==> config.mk <==
export PLATFORM = asap7
export DESIGN_NAME = adapter_ppfifo_wl_2_axi_stream
export DESIGN_NICKNAME = d
export VERILOG_FILES = /design/src/rtl/adapter_ppfifo_wl_2_axi_stream.sv
export SDC_FILE = /design/constraint.sdc
export NUM_CORES = 1
export LEC_CHECK = 0
export ABC_AREA = 0
export BUFFER_PORTS_ARGS = -buffer_cell BUFx4_ASAP7_75t_R
export CAP_MARGIN = 25
export CORE_MARGIN = 2
export CORE_UTILIZATION = 50
export CORNER = TC
export DETAILED_ROUTE_END_ITERATION = 8
export PLACE_DENSITY = 0.74
export SETUP_SLACK_MARGIN = 5.0
export SYNTH_ARGS = -nofsm -noshare
export SYNTH_HDL_FRONTEND = slang
export SYNTH_SLANG_ARGS = --single-unit
==> constraint.sdc <==
# times in ps, capacitances in fF
create_clock -name clk -period 1085 [get_ports clk]
set_clock_uncertainty 5 [all_clocks]
set_input_delay 217 -clock clk [delete_from_list [all_inputs] [get_ports clk]]
set_output_delay 217 -clock clk [all_outputs]
set_load 0.5 [all_outputs]
==> src/rtl/adapter_ppfifo_wl_2_axi_stream.sv <==
// Drains Ping Pong FIFO blocks and replays them as an AXI Stream master.
// A 2-entry skid buffer absorbs the PPFIFO read latency and sink back-pressure.
module adapter_ppfifo_wl_2_axi_stream #(
  parameter int DATA_WIDTH    = 32,
  parameter int STROBE_WIDTH  = DATA_WIDTH / 8,
  parameter bit LAST_ON_BLOCK = 1'b0
) (
  input  logic                    clk,
  input  logic                    rst_n,
  input  logic                    i_ppfifo_rdy,
  output logic                    o_ppfifo_act,
  input  logic [23:0]             i_ppfifo_size,
  output logic                    o_ppfifo_stb,
  input  logic [DATA_WIDTH:0]     i_ppfifo_data,
  output logic                    o_axi_valid,
  input  logic                    i_axi_ready,
  output logic [DATA_WIDTH-1:0]   o_axi_data,
  output logic [STROBE_WIDTH-1:0] o_axi_keep,
  output logic                    o_axi_last
);

  typedef enum logic [1:0] {IDLE, ACTIVE, DRAIN, RELEASE} state_e;

  state_e                state_q, state_d;
  logic                  act_q, act_d;
  logic [23:0]           count_q, count_d;
  logic                  rd_pend_q, rd_pend_d;
  logic                  rd_end_q, rd_end_d;
  logic [1:0]            occ_q, occ_d;
  logic [DATA_WIDTH-1:0] data0_q, data0_d, data1_q, data1_d;
  logic                  last0_q, last0_d, last1_q, last1_d;

  logic                  push, pop, push_last, stb;
  logic [2:0]            credit;

  // Skid buffer: entry 0 is the head presented on the AXI side.
  always_comb begin
    pop       = (occ_q != 2'd0) && i_axi_ready;
    push      = rd_pend_q;
    push_last = i_ppfifo_data[DATA_WIDTH] | (LAST_ON_BLOCK & rd_end_q);
    data0_d   = data0_q;
    data1_d   = data1_q;
    last0_d   = last0_q;
    last1_d   = last1_q;
    if (pop) begin
      data0_d = data1_q;
      last0_d = last1_q;
    end
    if (push) begin
      if ((occ_q == 2'd0) || ((occ_q == 2'd1) && pop)) begin
        data0_d = i_ppfifo_data[DATA_WIDTH-1:0];
        last0_d = push_last;
      end else begin
        data1_d = i_ppfifo_data[DATA_WIDTH-1:0];
        last1_d = push_last;
      end
    end
    occ_d = occ_q + {1'b0, push} - {1'b0, pop};
  end

  // A slot freed by this cycle's pop counts as credit, giving one word per clock.
  always_comb begin
    credit    = {1'b0, occ_q} + {2'b00, rd_pend_q} - {2'b00, pop};
    state_d   = state_q;
    act_d     = act_q;
    count_d   = count_q;
    stb       = 1'b0;
    rd_end_d  = 1'b0;
    case (state_q)
      IDLE: begin
        if (i_ppfifo_rdy && !act_q) begin
          act_d   = 1'b1;
          count_d = '0;
          state_d = ACTIVE;
        end
      end
      ACTIVE: begin
        if (count_q == i_ppfifo_size) begin
          state_d = DRAIN;
        end else if (credit < 3'd2) begin
          stb      = 1'b1;
          count_d  = count_q + 24'd1;
          rd_end_d = (count_q + 24'd1 == i_ppfifo_size);
        end
      end
      DRAIN: begin
        if (!rd_pend_q && (occ_d == 2'd0)) begin
          state_d = RELEASE;
        end
      end
      RELEASE: begin
        act_d   = 1'b0;
        state_d = IDLE;
      end
      default: state_d = IDLE;
    endcase
    rd_pend_d = stb;
  end

  always_ff @(posedge clk or negedge rst_n) begin
    if (!rst_n) begin
      state_q   <= IDLE;
      act_q     <= 1'b0;
      count_q   <= '0;
      rd_pend_q <= 1'b0;
      rd_end_q  <= 1'b0;
      occ_q     <= '0;
      data0_q   <= '0;
      data1_q   <= '0;
      last0_q   <= 1'b0;
      last1_q   <= 1'b0;
    end else begin
      state_q   <= state_d;
      act_q     <= act_d;
      count_q   <= count_d;
      rd_pend_q <= rd_pend_d;
      rd_end_q  <= rd_end_d;
      occ_q     <= occ_d;
      data0_q   <= data0_d;
      data1_q   <= data1_d;
      last0_q   <= last0_d;
      last1_q   <= last1_d;
    end
  end

  assign o_ppfifo_act = act_q;
  assign o_ppfifo_stb = stb;
  assign o_axi_valid  = (occ_q != 2'd0);
  assign o_axi_data   = data0_q;
  assign o_axi_last   = last0_q;
  assign o_axi_keep   = '1;

  a_no_push_when_full: assert property (@(posedge clk) disable iff (!rst_n)
    !(push && (occ_q == 2'd2) && !pop));

endmodule

==> impl_results.md, run 1 <==
* Clk buf depth at 2
* Startpoint Class: input pin
* Post-DP HPWL at between 1000 and 1500 um
* Gate Count Post-Synth at 520
* CP endpoint kind: output port
* Worst Path Buf+Inv at 2
* 1st-pass router iterations at 4
* Slew HR at 3.63%
* Adder-Cell Fraction of Synth Area at 0%
* Reg2Reg Setup Slack at approximately 640 ps
* Number of clock sinks at 96
* Die width at 16.4 um
* M4 wire len at between 150 and 200 um
* Synthesized area per cell at between 0.1 and 0.15 um^2
* Row cnt at 45
* Largest incremental delay on the critical path at 87 ps
* Synth top area share at between 40% and 50%
* Initial core utilization at 51.3%
* Worst Hold Path Cells at 2
* DRT antenna net count at 0
* Xor-xnor portion of the synthesized cell area at between 5 and 6%
* Worst Path Max Fanout at 25
* CP arrival at approximately 540 ps
* Most frequent cells in the layout: 105 x BUFx4, 100 x TIEHIx1, 96 x DFFASRHQNx1
* RSZ-0062 raised after global routing: false
* Largest family of logic cells by synthesized area: compound AO/OA/AOI/OAI gates
* Fin crit share at a little over two thirds
* Synth Register Bits at 96
* IO buf count at 96
* P&R area growth vs syn at 21.0%
* Pins Over Slew Limit at 0
* Post-synth top area cell: DFFASRHQNx1
* Critical path class: in2out
* Die span in y at between 15 and 20 um
* Top post-synthesis cells by area: DFFASRHQNx1 47%, AO21x1 9.6%, AOI211x1 7.5%, AND3x1 4.5%, NOR2x1 4.2%
* Vias in the first global route at about 5200
* DR WL M3 at roughly 800 um
* Compound-gate portion of the synthesized area at between 20% and 30%
* Leak Pwr at 59.5 nW
* Family with the most delay on the worst path: simple AND/OR/NAND/NOR gates
* Io pins at around 100
* Commonest non-fill, non-tap cell in the layout: BUFx4
* H-tree depth at 3
* Sequential share of the synthesized area at 47.2%
* Global route overflow at 0
* Via count at 5477
* Final hold vios at 0
* Vias/cell at 6.95
* Cts hold-fix bufs at 0
* Post-CTS setup buffer count at 0
* Nets at approximately 750
* Worst r2r dst: count_q[14]$_DFFE_PN0P_
* Util after Layout at 62.1%
* Gr usage total at 7.43%
* Post-synthesis cell type count at 26
* Resized cells post-CTS at 0
* Critical hold path startpoint: data1_q[26]$_DFFE_PN0P_
* Area fraction in and, or, nand and nor cells after synthesis at approximately a fifth
* Hold Path Sink: data1_q[26]$_DFFE_PN0P_
* Min-Delay Path Class: reg2reg
* Fmax at 1310 MHz
* Setup violators final at 0
* Max-cap violations at 0
* CP dominant cell by count: BUFx4
* Die Area at between 200 and 300 um^2
* First-pass GRT wire length at roughly 2600 um
* Worst Tran Pin Value at about 310 ps
* Reg-to-reg startpoint: count_q[5]$_DFFE_PN0P_
* Fin Setup TNS at 0 ps
* Crit path cell chain: BUFx4, XNOR2x2, OR4x1, OR5x1, NOR3x1, NOR2x1, AND2x2, BUFx4
* TritonCTS buffer count at 9
* Largest net degree at the start of global routing at between 90 and 100
* Average wire per standard cell at about 2.1 um
* Cells on worst reg2reg path at 7
* Ys Warns at 1
* Residual DRC count at 0
* Min cycle time layout at between 700 and 800 ps
* Antenna diodes at 0
* RD Place Congestion at 0.553
* Critical Path RT at about 860 ps
* Starting DRT DRC Count at roughly 160
* Share of layout cells above drive strength 1 at between 20% and 30%
* Outcome: finished, final reports clean
* Detailed Route WL at between 1500 and 2000 um
* CTS root buffer: BUFx4
* Netlist Area Pre-Place at roughly 77 um^2
* CORE AREA at approximately 150 um^2
* Max VDD drop at about 1.7 mV
* WL M2 at roughly 610 um
* Clk Latency, worst-skew pair at ~65 ps
* CTS tree: done
* Worst-path clk slew at approximately 27 ps
* CP max stage cell: NOR3x1
* Origin of the worst setup path: i_ppfifo_size[14]
* Power per cell area at 5090 mW/mm^2
-- stage by stage --
| stage | instances | worst slack (ps) | hold WS, ps | instance area (um^2) | power, mW |
|---|---|---|---|---|---|
| final | 788 | 321 | 64.2 | 93.3 | 0.475 |
| after CTS | 788 | 323 | 62.8 | 93.3 | 0.477 |
| after global routing | 788 | 309 | 65.6 | 93.3 | 0.495 |
| after global placement | 772 | 326 | 62.0 | 91.5 | 0.412 |
| after floorplan | 619 | 408 | 57.5 | 81.5 | 0.357 |
| after detailed placement | 772 | 326 | 63.4 | 91.5 | 0.416 |
-- state kept, by name, indices dropped and copies added, names as in the netlist --
signal / flops
o_ppfifo_act: 1
data1_q: 32
count_q: 24
last1_q: 1
occ_q: 2
state_q: 2
o_axi_last: 1
o_axi_data: 32
push: 1
-- tightest hold or removal path, stage by stage (launching register included) --
cell	delay (ps)
DFFASRHQNx1	61
NAND2x1	10
OA21x2	16
-- kinds of logic after synthesis --
kind of cell / after synthesis
and+or+nand+nor: 157
AOI/OAI and AO/OA: 150
DFF: 96
buffers and inverters: 90
xor gates and xnor gates: 26
other: 1
-- cell type report --
class	instances	area (um^2)
clock buffers	15	1.72
clock inverters	1	0.0875
fillers	792	56.9
inverters	52	2.27
multi-input cells	333	35.6
flip-flops and latches	96	36.4
well taps	90	2.62
tie cells	100	4.37
repair buffers	101	10.2
-- power breakdown --
part	internal, mW	total, mW	switching [mW]
registers	0.153	0.184	0.0309
clock network	0.0289	0.0624	0.0335
logic	0.120	0.229	0.109
-- cells in the mapped netlist --
cell type,number
BUFx3,2
OAI21x1,1
BUFx2,36
OR4x1,15
AO21x1,85
AOI21x1,2
AO221x1,1
AOI22x1,11
AND2x2,5
AND3x1,40
XNOR2x2,17
OR5x1,3
AND4x1,7
AOI211x1,33
TIEHIx1,1
OA21x2,14
NOR2x1,37
DFFASRHQNx1,96
OR2x2,12
NAND2x1,18
OR3x1,17
INVx1,52
NOR3x1,2
AO32x1,3
XOR2x2,9
NAND3x1,1
-- how the worst max path moves through the flow --
| stage | to | depth (start not counted) |
|---|---|---|
| after detailed placement | o_ppfifo_stb | 8 |
| after global placement | o_ppfifo_stb | 8 |
| after global routing | o_ppfifo_stb | 8 |
| final | o_ppfifo_stb | 8 |
| after floorplan | o_ppfifo_stb | 7 |
| after CTS | o_ppfifo_stb | 8 |
-- routing by layer --
layer	share of wire (%)	GRT usage (%)	vias to the layer above
M1	-	-	2033
M2	37	17.0	3036
M3	48	14.5	340
M4	10	2.12	68
M5	5.2	2.80	0
M6	0	0	0
M7	0	0	-
Power figures use the tool's default switching activity.
==> run 2: changes to the inputs <==
ABC_AREA = 1   (was 0)
clock period = 765 ps   (was 1085 ps; I/O delays follow)
==> run 2 against run 1 <==
Sequential share of layout area fell by 3.6 points; total power rose by 46%; sequential power rose by 40%; highest routed layer unchanged; largest cell class is now multi-input combinational cells; combinational power rose by 52%; area after synthesis rose by 12%; cell area rose by 10%.
==> impl_results.md, run 2 <==
* Outcome: finished, final reports clean
* Resized cells post-CTS at 0
* Post-CTS setup buffer count at 0
* Layout fillers at ~910
* Top post-synthesis cells by area: DFFASRHQNx1 42%, NAND2x1 14%, AO221x1 5.6%, INVx1 5.3%, NOR2x1 4.9%
* Grt M3 use at 13.6%
* Clk network pwr share at 13.0%
* Internal power at 440 uW
* Power per cell area at roughly 6800 mW/mm^2
* Pins Over Slew Limit at 0
* Initial core utilization at between 50% and 60%
* Slew HR at 8.81%
* M2 GRT Util at between 10% and 20%
* Sequential share of the synthesized area at between 40% and 50%
* Clk Latency, worst-skew pair at 66 ps
* Fmax at 1910 MHz
* Max VDD drop at roughly 2.1 mV
* Die Area at ~290 um^2
* Cts hold-fix bufs at 0
* Most frequent cells in the layout: 133 x NAND2x1, 105 x INVx1, 105 x BUFx4
* IO buf count at 96
* Top FF cell, synth: DFFASRHQNx1
* Reg-to-reg startpoint: state_q[1]$_DFFE_PN0P_
* Worst Tran Pin Value at 292 ps
* TritonCTS buffer count at 9
* Sw Share at between 30 and 40%
* Post-synth top area cell: DFFASRHQNx1
* Reg2Reg Setup Slack at about 280 ps
* WL M2 at just under 700 um
* Setup slack at placement at 242 ps
* Combinational group share of total power at about half
* Min-Delay Path Class: reg2reg
* Worst-path clk slew at 27 ps
* Netlist Area Pre-Place at approximately 86 um^2
* Setup violators final at 0
* Synth top area share at a little over two fifths
* Min cycle time layout at between 500 and 600 ps
* RD Place Congestion at 0.569
* CP arrival at around 370 ps
* Number of clock sinks at 96
* Final hold vios at 0
* Synth Register Bits at between 90 and 100
* Row cnt at 48
* Die width at approximately 17 um
* Top-count cell post-synth: NAND2x1
* CTS root buffer: BUFx4
* Largest net degree at the start of global routing at 97
* Largest incremental delay on the critical path at slightly above 40 ps
* DR WL M3 at between 800 and 900 um
* P_sw at ~260 uW
* CORE AREA at about 170 um^2
* Global route overflow at 0
* DRT antenna net count at 0
* Max-cap violations at 0
* Commonest non-fill, non-tap cell in the layout: NAND2x1
* Sequential Power Share at about 37%
* Gate Count Post-Synth at roughly 640
* Synth async-reset ratio at between 90% and 100%
* Vias/cell at approximately 6.5
* Io pins at approximately 100
* Post-synth top cells: 133 x NAND2x1, 105 x INVx1, 96 x DFFASRHQNx1, 48 x NOR2x1, 47 x AND3x1
* Cells on worst reg2reg path at 8
* Die span in y at 17.1 um
* GRT busiest layer: M2
* Synthesized area per cell at ~0.14 um^2
* H-tree depth at 3
* P&R area growth vs syn at 19.2%
* Share of layout cells above drive strength 1 at a little over a quarter
* Fin crit share at between 60 and 70%
* Crit path cell chain: BUFx4, INVx1, AOI21x1, AOI21x1, NOR2x1, XNOR2x2, NAND2x1, NOR2x1, BUFx4
* Worst setup margin at about 240 ps
* Post-synthesis cell type count at 27
* Post-placement cell area at between 100 and 150 um^2
* Worst r2r dst: count_q[9]$_DFFE_PN0P_
* Gr usage total at under 10%
* Average wire per standard cell at ~1.9 um
* Hold Path Sink: o_ppfifo_act$_DFFE_PN0P_
* Detailed Route WL at 1720 um
* Critical path class: in2out
* Vias in the first global route at 5455
* Antenna diodes at 0
* Nets at around 870
* Post-DP HPWL at ~1300 um
* Critical hold path startpoint: o_ppfifo_act$_DFFE_PN0P_
* CP max stage cell: XNOR2x2
* Final Cell Area at around 100 um^2
* Clk buf depth at 2
* CP endpoint kind: output port
* GR Util M4 at under 10%
* Leak Pwr at between 60 and 70 nW
* 1st-pass router iterations at 4
* RSZ-0062 raised after global routing: false
* Starting DRT DRC Count at 158
* M4 wire len at about 150 um
* Critical Path RT at just over 600 ps
* Startpoint Class: input pin
* Ys Warns at 1
* Residual DRC count at 0
* CTS tree: done
* Via count at about 5900
* Worst Path Max Fanout at 3
* First-pass GRT wire length at between 2000 and 3000 um
* Worst Hold Path Cells at 1
* Fin Setup TNS at 0 ps
-- run 2: worst max-delay path, delay by kind of cell --
family | cells | cell delay (ps)
buffers and inverters | 3 | 65
AOI/OAI and AO/OA | 2 | 45
and+or+nand+nor | 3 | 61
xor gates and xnor gates | 1 | 40
-- run 2: worst max path at each step --
stage,from,endpoint,slack [ps],depth (start not counted)
5_1_grt,i_axi_ready,o_ppfifo_stb,231,9
4_1_cts,i_axi_ready,o_ppfifo_stb,241,9
3_5_place_dp,i_axi_ready,o_ppfifo_stb,242,9
3_3_place_gp,i_axi_ready,count_q[14]$_DFFE_PN0P_,245,10
6_report,i_axi_ready,o_ppfifo_stb,242,9
2_1_floorplan,i_axi_ready,o_ppfifo_stb,293,7
-- run 2: through the flow --
stage	power, mW	instances	util (%)	hold slack, ps
3_5_place_dp	0.610	897	59.6	61.4
6_report	0.696	913	60.7	60.7
4_1_cts	0.699	913	60.7	61.2
5_1_grt	0.723	913	60.7	64.0
3_3_place_gp	0.599	896	59.4	60.8
2_1_floorplan	0.528	735	-	56.5
-- run 2: layer usage --
layer / vias to the layer above / share of wire [%]
M1: 2259 / -
M3: 371 / 48
M2: 3254 / 39
M4: 60 / 8.8
M7: - / 0
M5: 0 / 4.3
M6: 0 / 0
-- run 2: area by class of cell --
type / instances / area [um^2] / share of cell area, %
multi-input cells: 401 / 42.5 / 41.4
inverters: 105 / 4.59 / 4.47
tie cells: 100 / 4.37 / 4.26
well taps: 96 / 2.80 / 2.72
clock inverters: 3 / 0.248 / 0.241
flip-flops and latches: 96 / 36.4 / 35.4
clock buffers: 13 / 1.60 / 1.56
repair buffers: 99 / 10.2 / 9.91
-- run 2: kinds of logic (layout without fill, tap and decap cells) --
logic type	count (synthesis)	count (layout)	synth area share [%]
compound gates	99	99	13.8
xor+xnor	43	43	8.00
buf+inv	138	220	8.33
flops	96	96	42.2
other cells	1	100	0.0508
simple gates	259	259	27.5
-- run 2: power groups by stage --
| stage | logic, mW | clock network, mW | registers [mW] |
|---|---|---|---|
| global route | 0.367 | 0.0962 | 0.260 |
| floorplan | 0.274 | 0 | 0.254 |
| finish | 0.348 | 0.0907 | 0.257 |
| CTS | 0.350 | 0.0917 | 0.257 |
| detailed placement | 0.349 | 0 | 0.261 |
| global placement | 0.339 | 0 | 0.260 |
==> run 3: changes to the inputs <==
clock period = 531 ps   (was 765 ps; I/O delays follow)
==> run 3 against run 2 <==
Cell area grew 0.54%; hold slack got worse by 1.6 ps; die area is the same; sequential power grew 44%.
==> impl_results.md, run 3 (synthesis results as in run 2) <==
* Outcome: finished, final reports clean
* 1st-pass router iterations at 6
* H-tree depth at 3
* Worst-path clk slew at roughly 31 ps
* Initial core utilization at 50.9%
* Most frequent cells in the layout: 133 x NAND2x1, 105 x INVx1, 105 x BUFx4
* RSZ-0062 raised after global routing: false
* Row cnt at 48
* CP endpoint kind: output port
* Leak Pwr at 67.6 nW
* Setup slack at placement at 101 ps
* Worst Path Buf+Inv at 1
* Cts hold-fix bufs at 0
* Cells on worst reg2reg path at 9
* Detailed Route WL at ~1700 um
* Residual DRC count at 0
* Antenna diodes at 0
* Fmax at 2210 MHz
* CTS root buffer: BUFx4
* DR WL M3 at approximately 800 um
* Family with the most delay on the worst path: flip-flops
* Global route overflow at 0
* DRT antenna net count at 0
* Max VDD drop at about 2.5 mV
* CORE AREA at 169 um^2
* Critical path class: reg2out
* Reg-to-reg startpoint: count_q[0]$_DFFE_PN0P_
* Largest incremental delay on the critical path at approximately 90 ps
* Min-Delay Path Class: reg2reg
* Layout fillers at 890
* Fin Setup TNS at 0 ps
* Resized cells post-CTS at 0
* Worst Path Max Fanout at 6
* Origin of the worst setup path: occ_q[1]$_DFF_PN0_
* Average wire per standard cell at ~1.9 um
* Post-CTS setup buffer count at 0
* Total power at 1.00 mW
* Worst Hold Path Cells at 1
* Starting DRT DRC Count at 165
* Commonest non-fill, non-tap cell in the layout: NAND2x1
* Largest net degree at the start of global routing at 97
* WL M2 at 665 um
* Clk Latency, worst-skew pair at approximately 68 ps
* Final hold vios at 0
* Worst Tran Pin Value at ~250 ps
* CP max stage cell: DFFASRHQNx1
* Die Area at a little under 300 um^2
* M4 wire len at between 150 and 200 um
* Final hold slack at slightly below 60 ps
* RD Place Congestion at between 0.5 and 0.6
* Uppermost layer routed: M5
* Critical hold path startpoint: o_ppfifo_act$_DFFE_PN0P_
* Pins Over Slew Limit at 0
* Max-cap violations at 0
* Slew HR at around 22%
* Number of clock sinks at 96
* Die span in y at roughly 17 um
* P&R area growth vs syn at 19.9%
* Post-DP HPWL at about 1300 um
* Share of layout cells above drive strength 1 at around 27%
* Gr usage total at roughly 7.0%
* IO buf count at 96
* CP dominant cell by count: NOR2x1
* Via count at ~5800
* Vias in the first global route at about 5400
* Setup violators final at 0
* Worst setup margin at about 79 ps
* Crit path cell chain: AOI21x1, NOR2x1, OAI21x1, XNOR2x2, NAND2x1, NOR2x1, BUFx4
* Die width at around 17 um
* Fin crit share at 85.1%
* CP arrival at 341 ps
* Power per cell area at around 9700 mW/mm^2
* TritonCTS buffer count at 9
* Nets at roughly 900
* Critical Path RT at ~420 ps
* Startpoint Class: flip-flop
* Io pins at ~100
* Vias/cell at ~6.3
* Util after Layout at between 60 and 70%
* Min cycle time layout at between 400 and 500 ps
* First-pass GRT wire length at 2760 um
* Clk buf depth at 2
* Levels on crit path at 7
* CTS tree: done
-- run 3: area by class of cell --
type	instances	area (um^2)	area share [%]
flip-flops and latches	96	36.4	35.2
repair buffers	105	10.6	10.3
well taps	96	2.80	2.71
inverters	105	4.59	4.45
clock inverters	6	0.816	0.791
clock buffers	10	1.12	1.09
multi-input cells	401	42.5	41.2
tie cells	100	4.37	4.23
-- run 3: through the flow --
stage	area [um^2]	instances
6_report	103	919
5_1_grt	103	919
4_1_cts	103	919
3_5_place_dp	101	903
3_3_place_gp	101	903
2_1_floorplan	90.5	735
-- run 3: final timing paths --
kind                       slack (ps)                       end
setup / recovery                   79              o_ppfifo_stb
hold / removal                     59  o_ppfifo_act$_DFFE_PN0P_
setup reg to reg                  157   count_q[21]$_DFFE_PN0P_
hold reg to reg                    59  o_ppfifo_act$_DFFE_PN0P_
max in group asynchronous         387  o_axi_data[23]$_DFF_PN0_
min in group asynchronous          70   o_axi_data[4]$_DFF_PN0_
-- run 3: where the power goes --
group	leakage (nW)	total [mW]	internal, mW	switching [mW]
combinational	49.3	0.507	0.262	0.245
clock	2.14	0.125	0.0456	0.0796
sequential	16.2	0.369	0.317	0.0519
total	67.6	1.00	0.625	0.376
-- run 3: routing by layer --
metal  vias to the layer above  track usage [%]
M7                           -                0
M6                           0                0
M5                           0             2.27
M4                          65             1.82
M3                         328             13.8
M2                        3147             16.6
M1                        2270                -
